**src/rtl/fsm_ex_pkg.sv**
```systemverilog
// Shared constants for the exposure-control FSM: main and readout state
// encodings, timer width and the active levels of the pixel strobes.
package fsm_ex_pkg;

    localparam int COUNT_W = 5;

    typedef enum logic [1:0] {
        S_IDLE     = 2'b00,
        S_EXPOSURE = 2'b01,
        S_READOUT  = 2'b10
    } main_state_e;

    // Encoding of the external readout sub-FSM, observed on i_RD_FSM.
    typedef enum logic [2:0] {
        RD_INIT = 3'b000,
        NRE_1   = 3'b001,
        ADC_1   = 3'b010,
        NOTHING = 3'b011,
        NRE_2   = 3'b100,
        ADC_2   = 3'b101,
        END     = 3'b110
    } rd_state_e;

    localparam logic NRE_ACTIVE    = 1'b0;
    localparam logic ADC_ACTIVE    = 1'b1;
    localparam logic EXPOSE_ACTIVE = 1'b1;
    localparam logic ERASE_ACTIVE  = 1'b1;

endpackage

```
**src/rtl/fsm_ex_control_if.sv**
```systemverilog
// Control bus between the exposure FSM and its surroundings: timer and
// readout-FSM status in, pixel strobes and main-state export out.
interface fsm_ex_control_if;
    import fsm_ex_pkg::*;

    logic               i_Init;
    logic [COUNT_W-1:0] i_count_time;
    logic [2:0]         i_RD_FSM;
    logic               o_NRE_1;
    logic               o_NRE_2;
    logic               o_ADC;
    logic               o_Expose;
    logic               o_Erase;
    logic [1:0]         o_Main_FSM;

    modport master (
        output i_Init, i_count_time, i_RD_FSM,
        input  o_NRE_1, o_NRE_2, o_ADC, o_Expose, o_Erase, o_Main_FSM
    );

    modport slave (
        input  i_Init, i_count_time, i_RD_FSM,
        output o_NRE_1, o_NRE_2, o_ADC, o_Expose, o_Erase, o_Main_FSM
    );

endinterface

```
**src/rtl/fsm_ex_readout_decode.sv**
```systemverilog
// Combinational map from the readout sub-state to the NRE/ADC strobes,
// forced inactive whenever the main FSM is not in READOUT.
module fsm_ex_readout_decode
    import fsm_ex_pkg::*;
(
    input  logic       enable,
    input  logic [2:0] rd_state,
    output logic       nre_1,
    output logic       nre_2,
    output logic       adc
);

    always_comb begin
        // NOTE: every output gets a default first so no path can infer a latch.
        nre_1 = ~NRE_ACTIVE;
        nre_2 = ~NRE_ACTIVE;
        adc   = ~ADC_ACTIVE;
        if (enable) begin
            case (rd_state)
                NRE_1: nre_1 = NRE_ACTIVE;
                ADC_1: begin
                    nre_1 = NRE_ACTIVE;
                    adc   = ADC_ACTIVE;
                end
                NRE_2: nre_2 = NRE_ACTIVE;
                ADC_2: begin
                    nre_2 = NRE_ACTIVE;
                    adc   = ADC_ACTIVE;
                end
                default: ;
            endcase
        end
    end

endmodule

```
**src/rtl/fsm_ex_control.sv**
```systemverilog
// Top-level exposure-control FSM: IDLE (erase) -> EXPOSURE -> READOUT,
// driven by the external exposure timer and readout sub-FSM.
module fsm_ex_control
    import fsm_ex_pkg::*;
(
    input  logic              i_Clock,
    input  logic              i_Reset,
    fsm_ex_control_if.slave   bus
);

    main_state_e state;

    always_ff @(posedge i_Clock) begin
        // NOTE: state registers use non-blocking assignments so every flop
        // samples pre-edge values regardless of block ordering.
        if (!i_Reset) begin
            state <= S_IDLE;
        end else begin
            case (state)
                S_IDLE:     if (bus.i_Init) state <= S_EXPOSURE;
                S_EXPOSURE: if (bus.i_count_time == '0) state <= S_READOUT;
                S_READOUT:  if (bus.i_RD_FSM == END) state <= S_IDLE;
                default:    state <= S_IDLE;
            endcase
        end
    end

    // The illegal encoding 2'b11 decodes like IDLE: erase asserted.
    assign bus.o_Erase    = (state == S_EXPOSURE || state == S_READOUT)
                            ? ~ERASE_ACTIVE : ERASE_ACTIVE;
    assign bus.o_Expose   = (state == S_EXPOSURE) ? EXPOSE_ACTIVE : ~EXPOSE_ACTIVE;
    assign bus.o_Main_FSM = state;

    fsm_ex_readout_decode u_readout_decode (
        .enable   (state == S_READOUT),
        .rd_state (bus.i_RD_FSM),
        .nre_1    (bus.o_NRE_1),
        .nre_2    (bus.o_NRE_2),
        .adc      (bus.o_ADC)
    );

endmodule

```
**src/flat_wrapper.sv**
```systemverilog
// flat-port wrapper written by rule: the top's interface ports become plain ports
module fsm_ex_control_flat import fsm_ex_pkg::*;
  (i_Clock, i_Reset, bus_i_Init, bus_i_count_time, bus_i_RD_FSM, bus_o_NRE_1, bus_o_NRE_2, bus_o_ADC, bus_o_Expose, bus_o_Erase, bus_o_Main_FSM);
  fsm_ex_control_if bus_i ();
  input  logic i_Clock;
  input  logic i_Reset;
  input wire logic [$bits(bus_i.i_Init)-1:0] bus_i_Init;
  input wire logic [$bits(bus_i.i_count_time)-1:0] bus_i_count_time;
  input wire logic [$bits(bus_i.i_RD_FSM)-1:0] bus_i_RD_FSM;
  output wire logic [$bits(bus_i.o_NRE_1)-1:0] bus_o_NRE_1;
  output wire logic [$bits(bus_i.o_NRE_2)-1:0] bus_o_NRE_2;
  output wire logic [$bits(bus_i.o_ADC)-1:0] bus_o_ADC;
  output wire logic [$bits(bus_i.o_Expose)-1:0] bus_o_Expose;
  output wire logic [$bits(bus_i.o_Erase)-1:0] bus_o_Erase;
  output wire logic [$bits(bus_i.o_Main_FSM)-1:0] bus_o_Main_FSM;
  assign bus_i.i_Init = bus_i_Init;
  assign bus_i.i_count_time = bus_i_count_time;
  assign bus_i.i_RD_FSM = bus_i_RD_FSM;
  assign bus_o_NRE_1 = bus_i.o_NRE_1;
  assign bus_o_NRE_2 = bus_i.o_NRE_2;
  assign bus_o_ADC = bus_i.o_ADC;
  assign bus_o_Expose = bus_i.o_Expose;
  assign bus_o_Erase = bus_i.o_Erase;
  assign bus_o_Main_FSM = bus_i.o_Main_FSM;
  fsm_ex_control u_core (.i_Clock(i_Clock), .i_Reset(i_Reset), .bus(bus_i));
endmodule
```
**config.mk**
```make
export PLATFORM = ihp-sg13g2
export DESIGN_NAME = fsm_ex_control_flat
export DESIGN_NICKNAME = d
export VERILOG_FILES = /design/src/rtl/fsm_ex_pkg.sv /design/src/rtl/fsm_ex_control_if.sv /design/src/rtl/fsm_ex_readout_decode.sv /design/src/rtl/fsm_ex_control.sv /design/src/flat_wrapper.sv
export SDC_FILE = /design/constraint.sdc
export NUM_CORES = 1
export LEC_CHECK = 0
export BUFFER_PORTS_ARGS = -buffer_cell sg13g2_buf_2
export CAP_MARGIN = 10
export CORE_AREA = 20 20 83 86
export DETAILED_ROUTE_END_ITERATION = 8
export DIE_AREA = 0 0 103 106
export SYNTH_ARGS = -nofsm -noshare
export SYNTH_HDL_FRONTEND = slang
export SYNTH_HIERARCHICAL = 1
export SYNTH_SLANG_ARGS = --single-unit
```
**constraint.sdc**
```tcl
create_clock -name i_Clock -period 1.4 [get_ports i_Clock]
set_input_delay 0.14 -clock i_Clock [delete_from_list [all_inputs] [get_ports i_Clock]]
set_output_delay 0.14 -clock i_Clock [all_outputs]
set_load 0.02 [all_outputs]
```
Word-level counts from Yosys, hierarchy flattened:

Cells that the tools add are included.

* word-level logic and storage cells: 30
* flip-flop bits (word level): 2
* input port bits: 11
* output and inout bits: 7

* muxes and demuxes: 12
* reduce and logical (&&, ||, !) cells: 7
* equal/unequal tests: 10

Operators with widths (number)
* 3-bit equality test (second input constant): 3
* 1-bit 2-to-1 mux: 8
* 2-bit 2-to-1 mux: 3
* 2-bit one-hot mux with 3 select lines: 1
* 2-bit OR reduction: 3
* 5-bit zero test: 1
* 2-bit by 1-bit inequality test with 1-bit output (second input constant): 2
* 3-bit by 1-bit equality test with 1-bit output (second input constant): 1
* 3-bit by 2-bit equality test with 1-bit output (second input constant): 1
* 3-bit AND reduction: 1
* 2-bit by 1-bit equality test with 1-bit output (second input constant): 1
* 2-bit equality test (second input constant): 1
* 2-bit zero test: 1
* 2-bit inequality test (second input constant): 1
* 1-bit logical OR: 1

Depth between registers and ports, before layout:

Gate-level depths: netlist (run 1).

* depth in word-level cells: 4
* depth in mapped cells: 3

Hierarchy:

The synthesis (run 1) kept the hierarchy.

Modules (own cells, without submodules)
* fsm_ex_control: cells each 18, area each 239.5 sq um, times used 1, seq. area each 98.0 sq um
* fsm_ex_readout_decode: cells each 7, area each 74.4 sq um, times used 1, seq. area each 0.0 sq um

Least setup slack after synthesis (run 1):

Ideal clock, no wire load.

* path type: reg2out
* start point: register u_core.state[1] (netlist: u_core/bus.o_Main_FSM[1])
* end point: output bus_o_ADC
* cell stages (with the launch flop): 3
* setup slack: 0.611 ns
* data required time: 1.260 ns
* data arrival time: 0.649 ns
* buffers on the path: 0
* cell sequence: dfrbpq_1 > nor2b_1 > nor2b_1

* word-level cells in the longest chain between the ends: 2

Ends and longest elaborated chain
* start: declaration: line fsm_ex_control.sv:11 `main_state_e state;`
* start signal: assignment: line fsm_ex_control.sv:17 `state <= S_IDLE;`
* start signal: assignment: line fsm_ex_control.sv:20 `S_IDLE: if (bus.i_Init) state <= S_EXPOSURE;`
* start signal: assignment: line fsm_ex_control.sv:21 `S_EXPOSURE: if (bus.i_count_time == '0) state <= S_READOUT;`
* 2-bit equality test: line fsm_ex_control.sv:35 `.enable (state == S_READOUT),`
* 1-bit 2-to-1 mux: line fsm_ex_readout_decode.sv:18 `if (enable) begin`
* end: declaration: line flat_wrapper.sv:12 `output wire logic [$bits(bus_i.o_ADC)-1:0] bus_o_ADC;`

No other way between the ends.

Worst setup path in the final report (run 1):

Same ends and word-level chain as after synthesis.

==> results.cfg, run 1 <==
[routing]
drc = 0
avgRoutedWirePerCell_um = 23.78
drt-initial-drc-count = 25
routed_via_density = 5.130
num_vias = 236
ant_nets = 0
drt-total-wl_mm = 1.094
drtPass1Iterations = 2

[power]
power_frac_comb = 0.190
seq_power_share = 0.452
power_frac_clock = 0.358
internal_power_w = 0.0001398
p_per_area_nw_per_um2 = 357.8
leakage_nw = 205.0
p_sw_w = 0.00003979
power_switching_share = 0.2212
ir_worst_vdd_v = 0.001484

[floorplanning]
taps = 0
initial_core_util = 0.08317
die_h_um = 106
ioPinCount = 18
core_area_um2 = 3774
design.die.area_um2 = 10920
die_width_um = 103
row_count = 16

[global_route]
first_global_vias = 265
grt-ovfl-total = 0
antenna_found_initial = 0
grt_usage = 0.01705
grt_max_degree = 6
grt_pass1_wl_mm = 1.728

[synth]
synth.distinct_cells = 16
ys_seq_area_frac = 0.3122
netlist_instances = 25
synthTopCellsByCount = 4 x nor2_1, 3 x nor2b_1
ys.warnings.count = 5
synthTopCellsByArea = dfrbpq_1 31%, nor2_1 9.2%, nor2b_1 8.7%
ys_seq_elements = 2
ys.flop_type = dfrbpq_1
synth_top_area_frac = 0.3122
yosysMostFrequentCell = nor2_1
synth_area_per_cell_um2 = 12.56
synth_area_um2 = 313.9
synth_area_leader_cell = dfrbpq_1

[final_layout]
multi_input_area_um2 = 197.8
diodes = 0
regArea_um2 = 97.98
drive_above_1_share = 0.5000
fillers = 293
finalNetCount = 59
largest_reg_flops = 2
synthToLayoutAreaGrowth_pct = 60.12
design_area_um2 = 502.6

[worst_setup_path]
critPathMaxFanout = 5
timing.rr.start = u_core/bus.o_Main_FSM[1]
cpMaxStageDelayCell = dfrbpq_1
end_kind = primary output
timing.rr.end = u_core/bus.o_Main_FSM[1]
reg2reg_depth = 3
crit_cells = 3
crit_start = u_core/bus.o_Main_FSM[1]
crit_buf_inv = 1
r2r_setup_slack_ps = 690
slowest_delay_ps = 200
cp-endpoint = bus_o_ADC
path_cells = nor2b_1 -> nor2b_1 -> buf_2
cpLargestDelayFamily = simple AND/OR/NAND/NOR gates
worst-setup-path-type = flip-flop to primary output
crit_top_cell = nor2b_1
arrival_ps = 790
cp.required_ps = 1260
start_kind = flip-flop

[min_path]
min_from = i_Reset
hold_path.class = primary input to flip-flop

[cts]
cts_resized = 0
clk_path_buf_depth = 2
postCtsSetupBuffers = 0
cts_buffers = 3
clk_pin_slew_ps = 30
clock_latency_ps = 130
postCtsHoldBufs = 0
cts-root-buf = buf_2
h-tree-depth = 1
cts_sinks = 2
cts_tree = done

[sta]
final_hold_viol_count = 0
setup_violations = 0
skew_ps = 2.230
fin_crit_sh = 0.6631
slew_headroom = 0.9273
fanout_violations = 0
max_freq_mhz = 1077
grt_setup_unrepaired = false
worstMarginPinSlew_ps = 182.3
drv_slew = 0
min_period_ps = 928.4
tns_ps = 0

[flow_run]
cap_violations = 0

[place]
place_area_um2 = 475.4
hpwlAfterDp_um = 923.4
portBuffers = 17
routabilityCongestion = 0.5795

[run_status]
outcome = complete, no violations
through the flow:
step	std cells	setup slack, ps	power [W]	hold slack, ps	utilization
after floorplan	26	610.8	0.00009775	219.4	-
after global placement	43	659.5	0.0001150	295.3	0.1260
after detailed placement	43	626.4	0.0001162	297.5	0.1260
after CTS	46	470.5	0.0001834	152.8	0.1332
after global routing	46	393.3	0.0001914	166.6	0.1332
final	46	471.6	0.0001798	161.4	0.1332
area by class of cell:
class,instances,area share
clock buffer,3,0.05415
inverter,2,0.02166
multi-input combinational,20,0.3935
sequential,2,0.1949
tie,2,0.02888
timing repair buffer,17,0.3069
worst min-delay path by stage:
stage | to | cells after the start | slack, ps
5_1_grt | u_core/bus.o_Main_FSM[1] | 3 | 170
3_5_place_dp | u_core/bus.o_Main_FSM[1] | 3 | 300
4_1_cts | u_core/bus.o_Main_FSM[1] | 3 | 150
6_report | u_core/bus.o_Main_FSM[1] | 3 | 160
3_3_place_gp | u_core/bus.o_Main_FSM[1] | 3 | 300
2_1_floorplan | u_core/bus.o_Main_FSM[1] | 2 | 220
power by group through the flow:
stage | logic, W | registers, W | clock network, W
after floorplan | 0.0000151 | 0.0000827 | 0
after global placement | 0.0000331 | 0.0000818 | 0
after detailed placement | 0.0000342 | 0.0000819 | 0
after CTS | 0.0000343 | 0.0000814 | 0.0000677
after global routing | 0.0000372 | 0.0000817 | 0.0000726
final | 0.0000341 | 0.0000813 | 0.0000644
cells by family (layout without fill, tap and decap cells):
family | count (synthesis) | after routing | synth area share
and+or+nand+nor | 16 | 16 | 0.4914
AOI/OAI and AO/OA | 3 | 3 | 0.09238
DFF | 2 | 2 | 0.3122
buffers and inverters | 2 | 22 | 0.03469
other | 1 | 2 | 0.02312
xor gates and xnor gates | 1 | 1 | 0.04625
worst min-delay path, cell delays in order:
cell and delay [ps]:
buf_2 60, inv_1 30, a21oi_1 30
layout by cell type, fill, tap and decap left out, drive strengths merged, types with 2 or more instances in the layout:
cell / instances
buf: 20
nor2b: 5
nor2: 4
nand2: 2
inv: 2
dfrbpq: 2
tiehi: 2
routing by layer:
metal | routed length (um) | global-route usage | vias up
Metal1 | - | - | 124
Metal2 | 290 | 0.02299 | 112
Metal3 | 803 | 0.04180 | 0
Metal4 | 0 | 0 | 0
Metal5 | 0 | 0 | -
(Power assumes the default switching activity.)
==> run 2, diff against run 1 <==
--- a/config.mk
+++ b/config.mk
@@ -5,6 +5,7 @@
 export SDC_FILE = /design/constraint.sdc
 export NUM_CORES = 1
 export LEC_CHECK = 0
+export ABC_AREA = 1
 export BUFFER_PORTS_ARGS = -buffer_cell sg13g2_buf_2
 export CAP_MARGIN = 10
 export CORE_AREA = 20 20 83 86
==> constraint.sdc (replaced) <==
create_clock -name i_Clock -period 0.8 [get_ports i_Clock]
set_input_delay 0.08 -clock i_Clock [delete_from_list [all_inputs] [get_ports i_Clock]]
set_output_delay 0.08 -clock i_Clock [all_outputs]
set_load 0.02 [all_outputs]
==> run 2 against run 1 <==
  * Via count grew 20%
  * First-iteration DRC count shrank 32%
  * The flow now finishes with violations (negative setup slack)
  * Sequential power grew to 2.9 times the previous value
  * Critical path depth grew 4
  * Cell area grew 42%
  * Area after synthesis grew 45%
  * Non-clock buffer count grew 6
  * Critical endpoint unchanged
  * Count of clock-buffer cells in the layout is the same
  * Sequential cell count is the same
  * Utilization grew 5.5 points
  * Global-route usage is essentially flat
  * Largest power group is now combinational cells
==> results.cfg, run 2 <==
[final_layout]
diodes = 0
design_area_um2 = 711.2
finalNetCount = 81
drive_above_1_share = 0.6176
multi_input_area_um2 = 290.3
regArea_um2 = 101.6
final_cell_mix = 20 x buf_2, 8 x nand2_1, 7 x nor2_2
largest_reg_flops = 2
instances_no_fill = 68
synthToLayoutAreaGrowth_pct = 56.18
fillers = 280
final_common_cell = buf_2

[sta]
slew_headroom = 0.9494
skew_ps = 0.5571
worst_slack_ps = -5.551
drv_slew = 0
max_freq_mhz = 1241
grt_setup_unrepaired = true
final_hold_viol_count = 0
fin_crit_sh = 1.007
setup_violations = 1
worstMarginPinSlew_ps = 126.9
fanout_violations = 0
min_period_ps = 805.6
tns_ps = -5.551

[min_path]
whs_endpoint = u_core/bus.o_Main_FSM[0]
hold_path.class = primary input to flip-flop
min_from = i_Reset
min_path_cells = 2

[global_route]
grt_pass1_wl_mm = 1.994
first_global_vias = 313
antenna_found_initial = 0
grt_usage = 0.01753
grt_max_degree = 5
grt-ovfl-total = 0

[cts]
clock_latency_ps = 130
clk_path_buf_depth = 2
clk_pin_slew_ps = 20
cts_buffers = 3
cts-root-buf = buf_2
cts_sinks = 2
postCtsHoldBufs = 0
h-tree-depth = 1
cts_tree = done

[synth]
synth.distinct_cells = 15
netlist_instances = 41
yosysMostFrequentCell = nand2_1
ys_seq_elements = 2
ys.warnings.count = 5
synth_area_per_cell_um2 = 11.11
ys.flop_type = dfrbpq_1
ys_seq_area_frac = 0.2151
synth_area_leader_cell = dfrbpq_1
synth_area_um2 = 455.4
synthTopCellsByCount = 8 x nand2_1, 6 x nor2_2, 5 x inv_2, 5 x nor2_1, 3 x nor2b_2
synthTopCellsByArea = dfrbpq_1 22%, nor2_2 14%, nand2_1 13%
synth_top_area_frac = 0.2151

[routing]
ant_nets = 0
drc = 0
avgRoutedWirePerCell_um = 19.34
drt-initial-drc-count = 17
routed_via_density = 4.162
drtPass1Iterations = 4
num_vias = 283
drt-total-wl_mm = 1.315

[place]
place_area_um2 = 616.9
routabilityCongestion = 0.5392
dp.cells = 59
portBuffers = 17
hpwlAfterDp_mm = 1.071

[power]
seq_power_share = 0.236
power_switching_share = 0.4034
ir_worst_vdd_v = 0.008997
power_frac_clock = 0.109
p_per_area_nw_per_um2 = 1399
p_sw_w = 0.0004014
internal_power_w = 0.0005935
leakage_nw = 194.4
power_frac_comb = 0.655

[worst_setup_path]
critPathMaxFanout = 3
arrival_ps = 730
cpLargestDelayFamily = simple AND/OR/NAND/NOR gates
timing.rr.start = u_core/bus.o_Main_FSM[0]
timing.rr.end = u_core/bus.o_Main_FSM[1]
start_kind = flip-flop
crit_buf_inv = 3
slowest_delay_ps = 190
worst-setup-path-type = flip-flop to primary output
end_kind = primary output
path_cells = inv_4 -> nor2_2 -> inv_2 -> nor2_2 -> nand2_1 -> nand2_1 -> buf_2
r2r_setup_slack_ps = 10
cpMaxStageDelayCell = dfrbpq_2
reg2reg_depth = 7
cp.required_ps = 720

[floorplanning]
row_count = 16
die_width_um = 103
design.die.area_um2 = 10920
initial_core_util = 0.1207
taps = 0
die_h_um = 106
core_area_um2 = 3774
ioPinCount = 18

[run_status]
outcome = complete, but fails checks
violations = negative setup slack

[flow_run]
cap_violations = 0
-- run 2: cell type report --
class / instances / area share
clock buffer: 3 / 0.03827
inverter: 8 / 0.08929
multi-input combinational: 30 / 0.4082
sequential: 2 / 0.1429
tie: 2 / 0.02041
timing repair buffer: 23 / 0.3010
-- run 2: cells by family after synthesis --
kind of cell	Yosys count	share of synthesized area
flops	2	0.2151
buf+inv	8	0.1394
xor+xnor	1	0.03187
simple gates	28	0.5777
other cells	1	0.01594
compound gates	1	0.01992
-- run 2: repair_timing --
| item | in CTS | in global routing |
|---|---|---|
| setup endpoints to repair | 3 | 6 |
| setup buffers | 2 | 4 |
| pin swaps | 1 | 3 |
| resized for setup | 2 | 3 |
-- run 2: worst reg2reg max path: stages, from the launching register on --
cell and delay (ps):
dfrbpq_2 190, buf_1 90, inv_4 30, nor2_2 90, nor2b_2 150, nor2_2 40
nor2b_2 50, nor2_1 30
-- run 2: stage by stage --
stage | setup WS, ps | utilization | total power (W) | hold slack (ps)
detailed placement | 27.49 | 0.1635 | 0.0007466 | 244.0
global route | -66.71 | 0.1885 | 0.001074 | 104.8
CTS | -19.72 | 0.1755 | 0.0008871 | 108.0
floorplan | 0.5481 | - | 0.0005763 | 169.2
finish | -5.551 | 0.1885 | 0.0009951 | 108.5
global placement | 64.95 | 0.1635 | 0.0007292 | 240.4
-- run 2: layer usage --
metal | track usage | share of wire | routed length (um) | vias up
Metal1 | - | - | - | 172
Metal2 | 0.04230 | 0.52 | 680 | 109
Metal3 | 0.02962 | 0.48 | 632 | 2
Metal4 | 0 | 0.0015 | 2 | 0
Metal5 | 0 | 0 | 0 | -
-- run 2: worst max-delay path by stage --
stage	startpoint	endpoint	slack, ps	cells after the start
2_1_floorplan	u_core/bus.o_Main_FSM[0]	u_core/bus.o_Main_FSM[1]	0.5	6
3_3_place_gp	u_core/bus.o_Main_FSM[1]	bus_o_ADC	60	7
3_5_place_dp	u_core/bus.o_Main_FSM[1]	u_core/bus.o_Main_FSM[1]	30	7
4_1_cts	u_core/bus.o_Main_FSM[1]	bus_o_ADC	-20	7
5_1_grt	u_core/bus.o_Main_FSM[1]	bus_o_ADC	-70	7
6_report	u_core/bus.o_Main_FSM[1]	bus_o_ADC	-6	7
-- run 2: power groups by stage --
stage,Sequential [W],Combinational [W],Clock (W)
finish,0.000235,0.000652,0.000108
CTS,0.000245,0.000531,0.000110
global route,0.000240,0.000714,0.000120
global placement,0.000244,0.000486,0
floorplan,0.000269,0.000308,0
detailed placement,0.000248,0.000499,0
==> run 3, diff against run 2 <==
--- a/config.mk
+++ b/config.mk
@@ -11,6 +11,7 @@
 export CORE_AREA = 20 20 83 86
 export DETAILED_ROUTE_END_ITERATION = 8
 export DIE_AREA = 0 0 103 106
+export RECOVER_POWER = 100
 export SYNTH_ARGS = -nofsm -noshare
 export SYNTH_HDL_FRONTEND = slang
 export SYNTH_HIERARCHICAL = 1
==> run 3 against run 2 <==
  * The flow still finishes with violations (negative setup slack)
  * Non-clock buffer count unchanged
  * Utilization is 0.096 points lower
  * Global-route usage unchanged
  * Critical endpoint unchanged
  * Largest cell class unchanged
  * Largest power group unchanged
  * Highest routed layer unchanged
==> results.cfg, run 3 (synthesized netlist as in run 2, its figures left out) <==
[final_layout]
largest_reg_flops = 2
design_area_um2 = 707.6
final_cell_mix = 18 x buf_2, 8 x nand2_1, 7 x buf_1, 7 x nor2_2, 5 x inv_2
fillers = 282
fin_util = 0.1875
finalNetCount = 81
final_common_cell = buf_2
drive_above_1_share = 0.5882
diodes = 0
synthToLayoutAreaGrowth_pct = 55.38

[cts]
clock_latency_ps = 130
clk_path_buf_depth = 2
clk_pin_slew_ps = 20
cts_sinks = 2
cts_buffers = 3
cts-root-buf = buf_2
h-tree-depth = 1
cts_tree = done
postCtsHoldBufs = 0

[sta]
drv_slew = 0
worst_slack_ps = -4.795
worstMarginPinSlew_ps = 127.7
grt_setup_unrepaired = true
fin_crit_sh = 1.006
hold_ws_ps = 109.1
max_freq_mhz = 1243
min_period_ps = 804.8
final_hold_viol_count = 0
fanout_violations = 0
slew_headroom = 0.9491
skew_ps = 0.5540
setup_violations = 1

[place]
routabilityCongestion = 0.5392
hpwlAfterDp_mm = 1.071
portBuffers = 17
place_area_um2 = 616.9

[global_route]
antenna_found_initial = 0
grt_pass1_wl_mm = 1.994
first_global_vias = 313
grt_usage = 0.01753
grt_max_degree = 5
grt-ovfl-total = 0

[worst_setup_path]
r2r_setup_slack_ps = -5
critPathMaxFanout = 3
start_kind = flip-flop
worst-setup-path-type = flip-flop to primary output
cp.required_ps = 720
arrival_ps = 720
end_kind = primary output

[floorplanning]
design.die.area_um2 = 10920
core_area_um2 = 3774
die_width_um = 103
die_h_um = 106
ioPinCount = 18
initial_core_util = 0.1207
row_count = 16
taps = 0

[power]
p_per_area_nw_per_um2 = 1396
p_sw_w = 0.0004032
leakage_nw = 194.2
power_frac_clock = 0.109
internal_power_w = 0.0005844
ir_worst_vdd_v = 0.008914
power_frac_comb = 0.653
seq_power_share = 0.238
power_switching_share = 0.4082
p_total_w = 0.0009879

[routing]
routed_via_density = 4.250
drt-initial-drc-count = 29
drt-total-wl_mm = 1.315
ant_nets = 0
drc = 0
num_vias = 289
avgRoutedWirePerCell_um = 19.34
drtPass1Iterations = 4

[flow_run]
cap_violations = 0

[min_path]
hold_path.class = primary input to flip-flop

[run_status]
outcome = complete, but fails checks
violations = negative setup slack
==> run 3: cell count changes in the layout (fill, tap and decap cells not counted) <==
cell,previous run,this run
buf_1,5,7
buf_2,20,18
==> run 3: final timing paths <==
kind,startpoint,to,cells past startpoint
setup reg to reg,u_core/bus.o_Main_FSM[0],u_core/bus.o_Main_FSM[1],7
setup / recovery,u_core/bus.o_Main_FSM[1],bus_o_ADC,7
hold reg to reg,u_core/bus.o_Main_FSM[1],u_core/bus.o_Main_FSM[1],3
hold / removal,i_Reset,u_core/bus.o_Main_FSM[0],2
==> run 3: critical path, stage by stage, from the launching register on <==
cell and delay [ps]:
dfrbpq_2 190, inv_4 30, nor2_2 80, inv_2 40, nor2_2 60, nand2_1 50, nand2_1 40, buf_2 100
==> run 3: through the flow <==
stage / TNS (ps) / cells / setup slack (ps)
final: -4.795 / 68 / -4.795
after global routing: -219.4 / 68 / -66.71
after CTS: -19.72 / 64 / -19.72
after detailed placement: 0 / 59 / 27.49
after global placement: 0 / 59 / 64.95
after floorplan: 0 / 42 / 0.5481
==> run 3: timing repair <==
item                                    CTS  global route
endpoints found under the setup margin    3             6
resized for setup                         2             3
pin swaps                                 1             3
gates cloned                              0             0
setup buffers                             2             4
==> run 3: final cells by class <==
cell class / instances / area [um2] / share of cell area
Multi-Input combinational cell: 30 / 290.3 / 0.4103
Timing Repair Buffer: 23 / 210.5 / 0.2974
Sequential cell: 2 / 101.6 / 0.1436
Inverter: 8 / 63.50 / 0.08974
Clock buffer: 3 / 27.22 / 0.03846
Tie cell: 2 / 14.52 / 0.02051
==> run 3: power groups by stage <==
| stage | logic (W) | clock network, W | registers [W] |
|---|---|---|---|
| 2_1_floorplan | 0.000308 | 0 | 0.000269 |
| 3_3_place_gp | 0.000486 | 0 | 0.000244 |
| 3_5_place_dp | 0.000499 | 0 | 0.000248 |
| 4_1_cts | 0.000531 | 0.000110 | 0.000245 |
| 5_1_grt | 0.000708 | 0.000120 | 0.000240 |
| 6_report | 0.000645 | 0.000108 | 0.000235 |
==> run 3: per-layer routing <==
metal   vias to the layer above  wire length, um  GRT usage
Metal1                      172                -          -
Metal2                      115              672    0.04230
Metal3                        2              640    0.02962
Metal4                        0                2          0
Metal5                        -                0          0
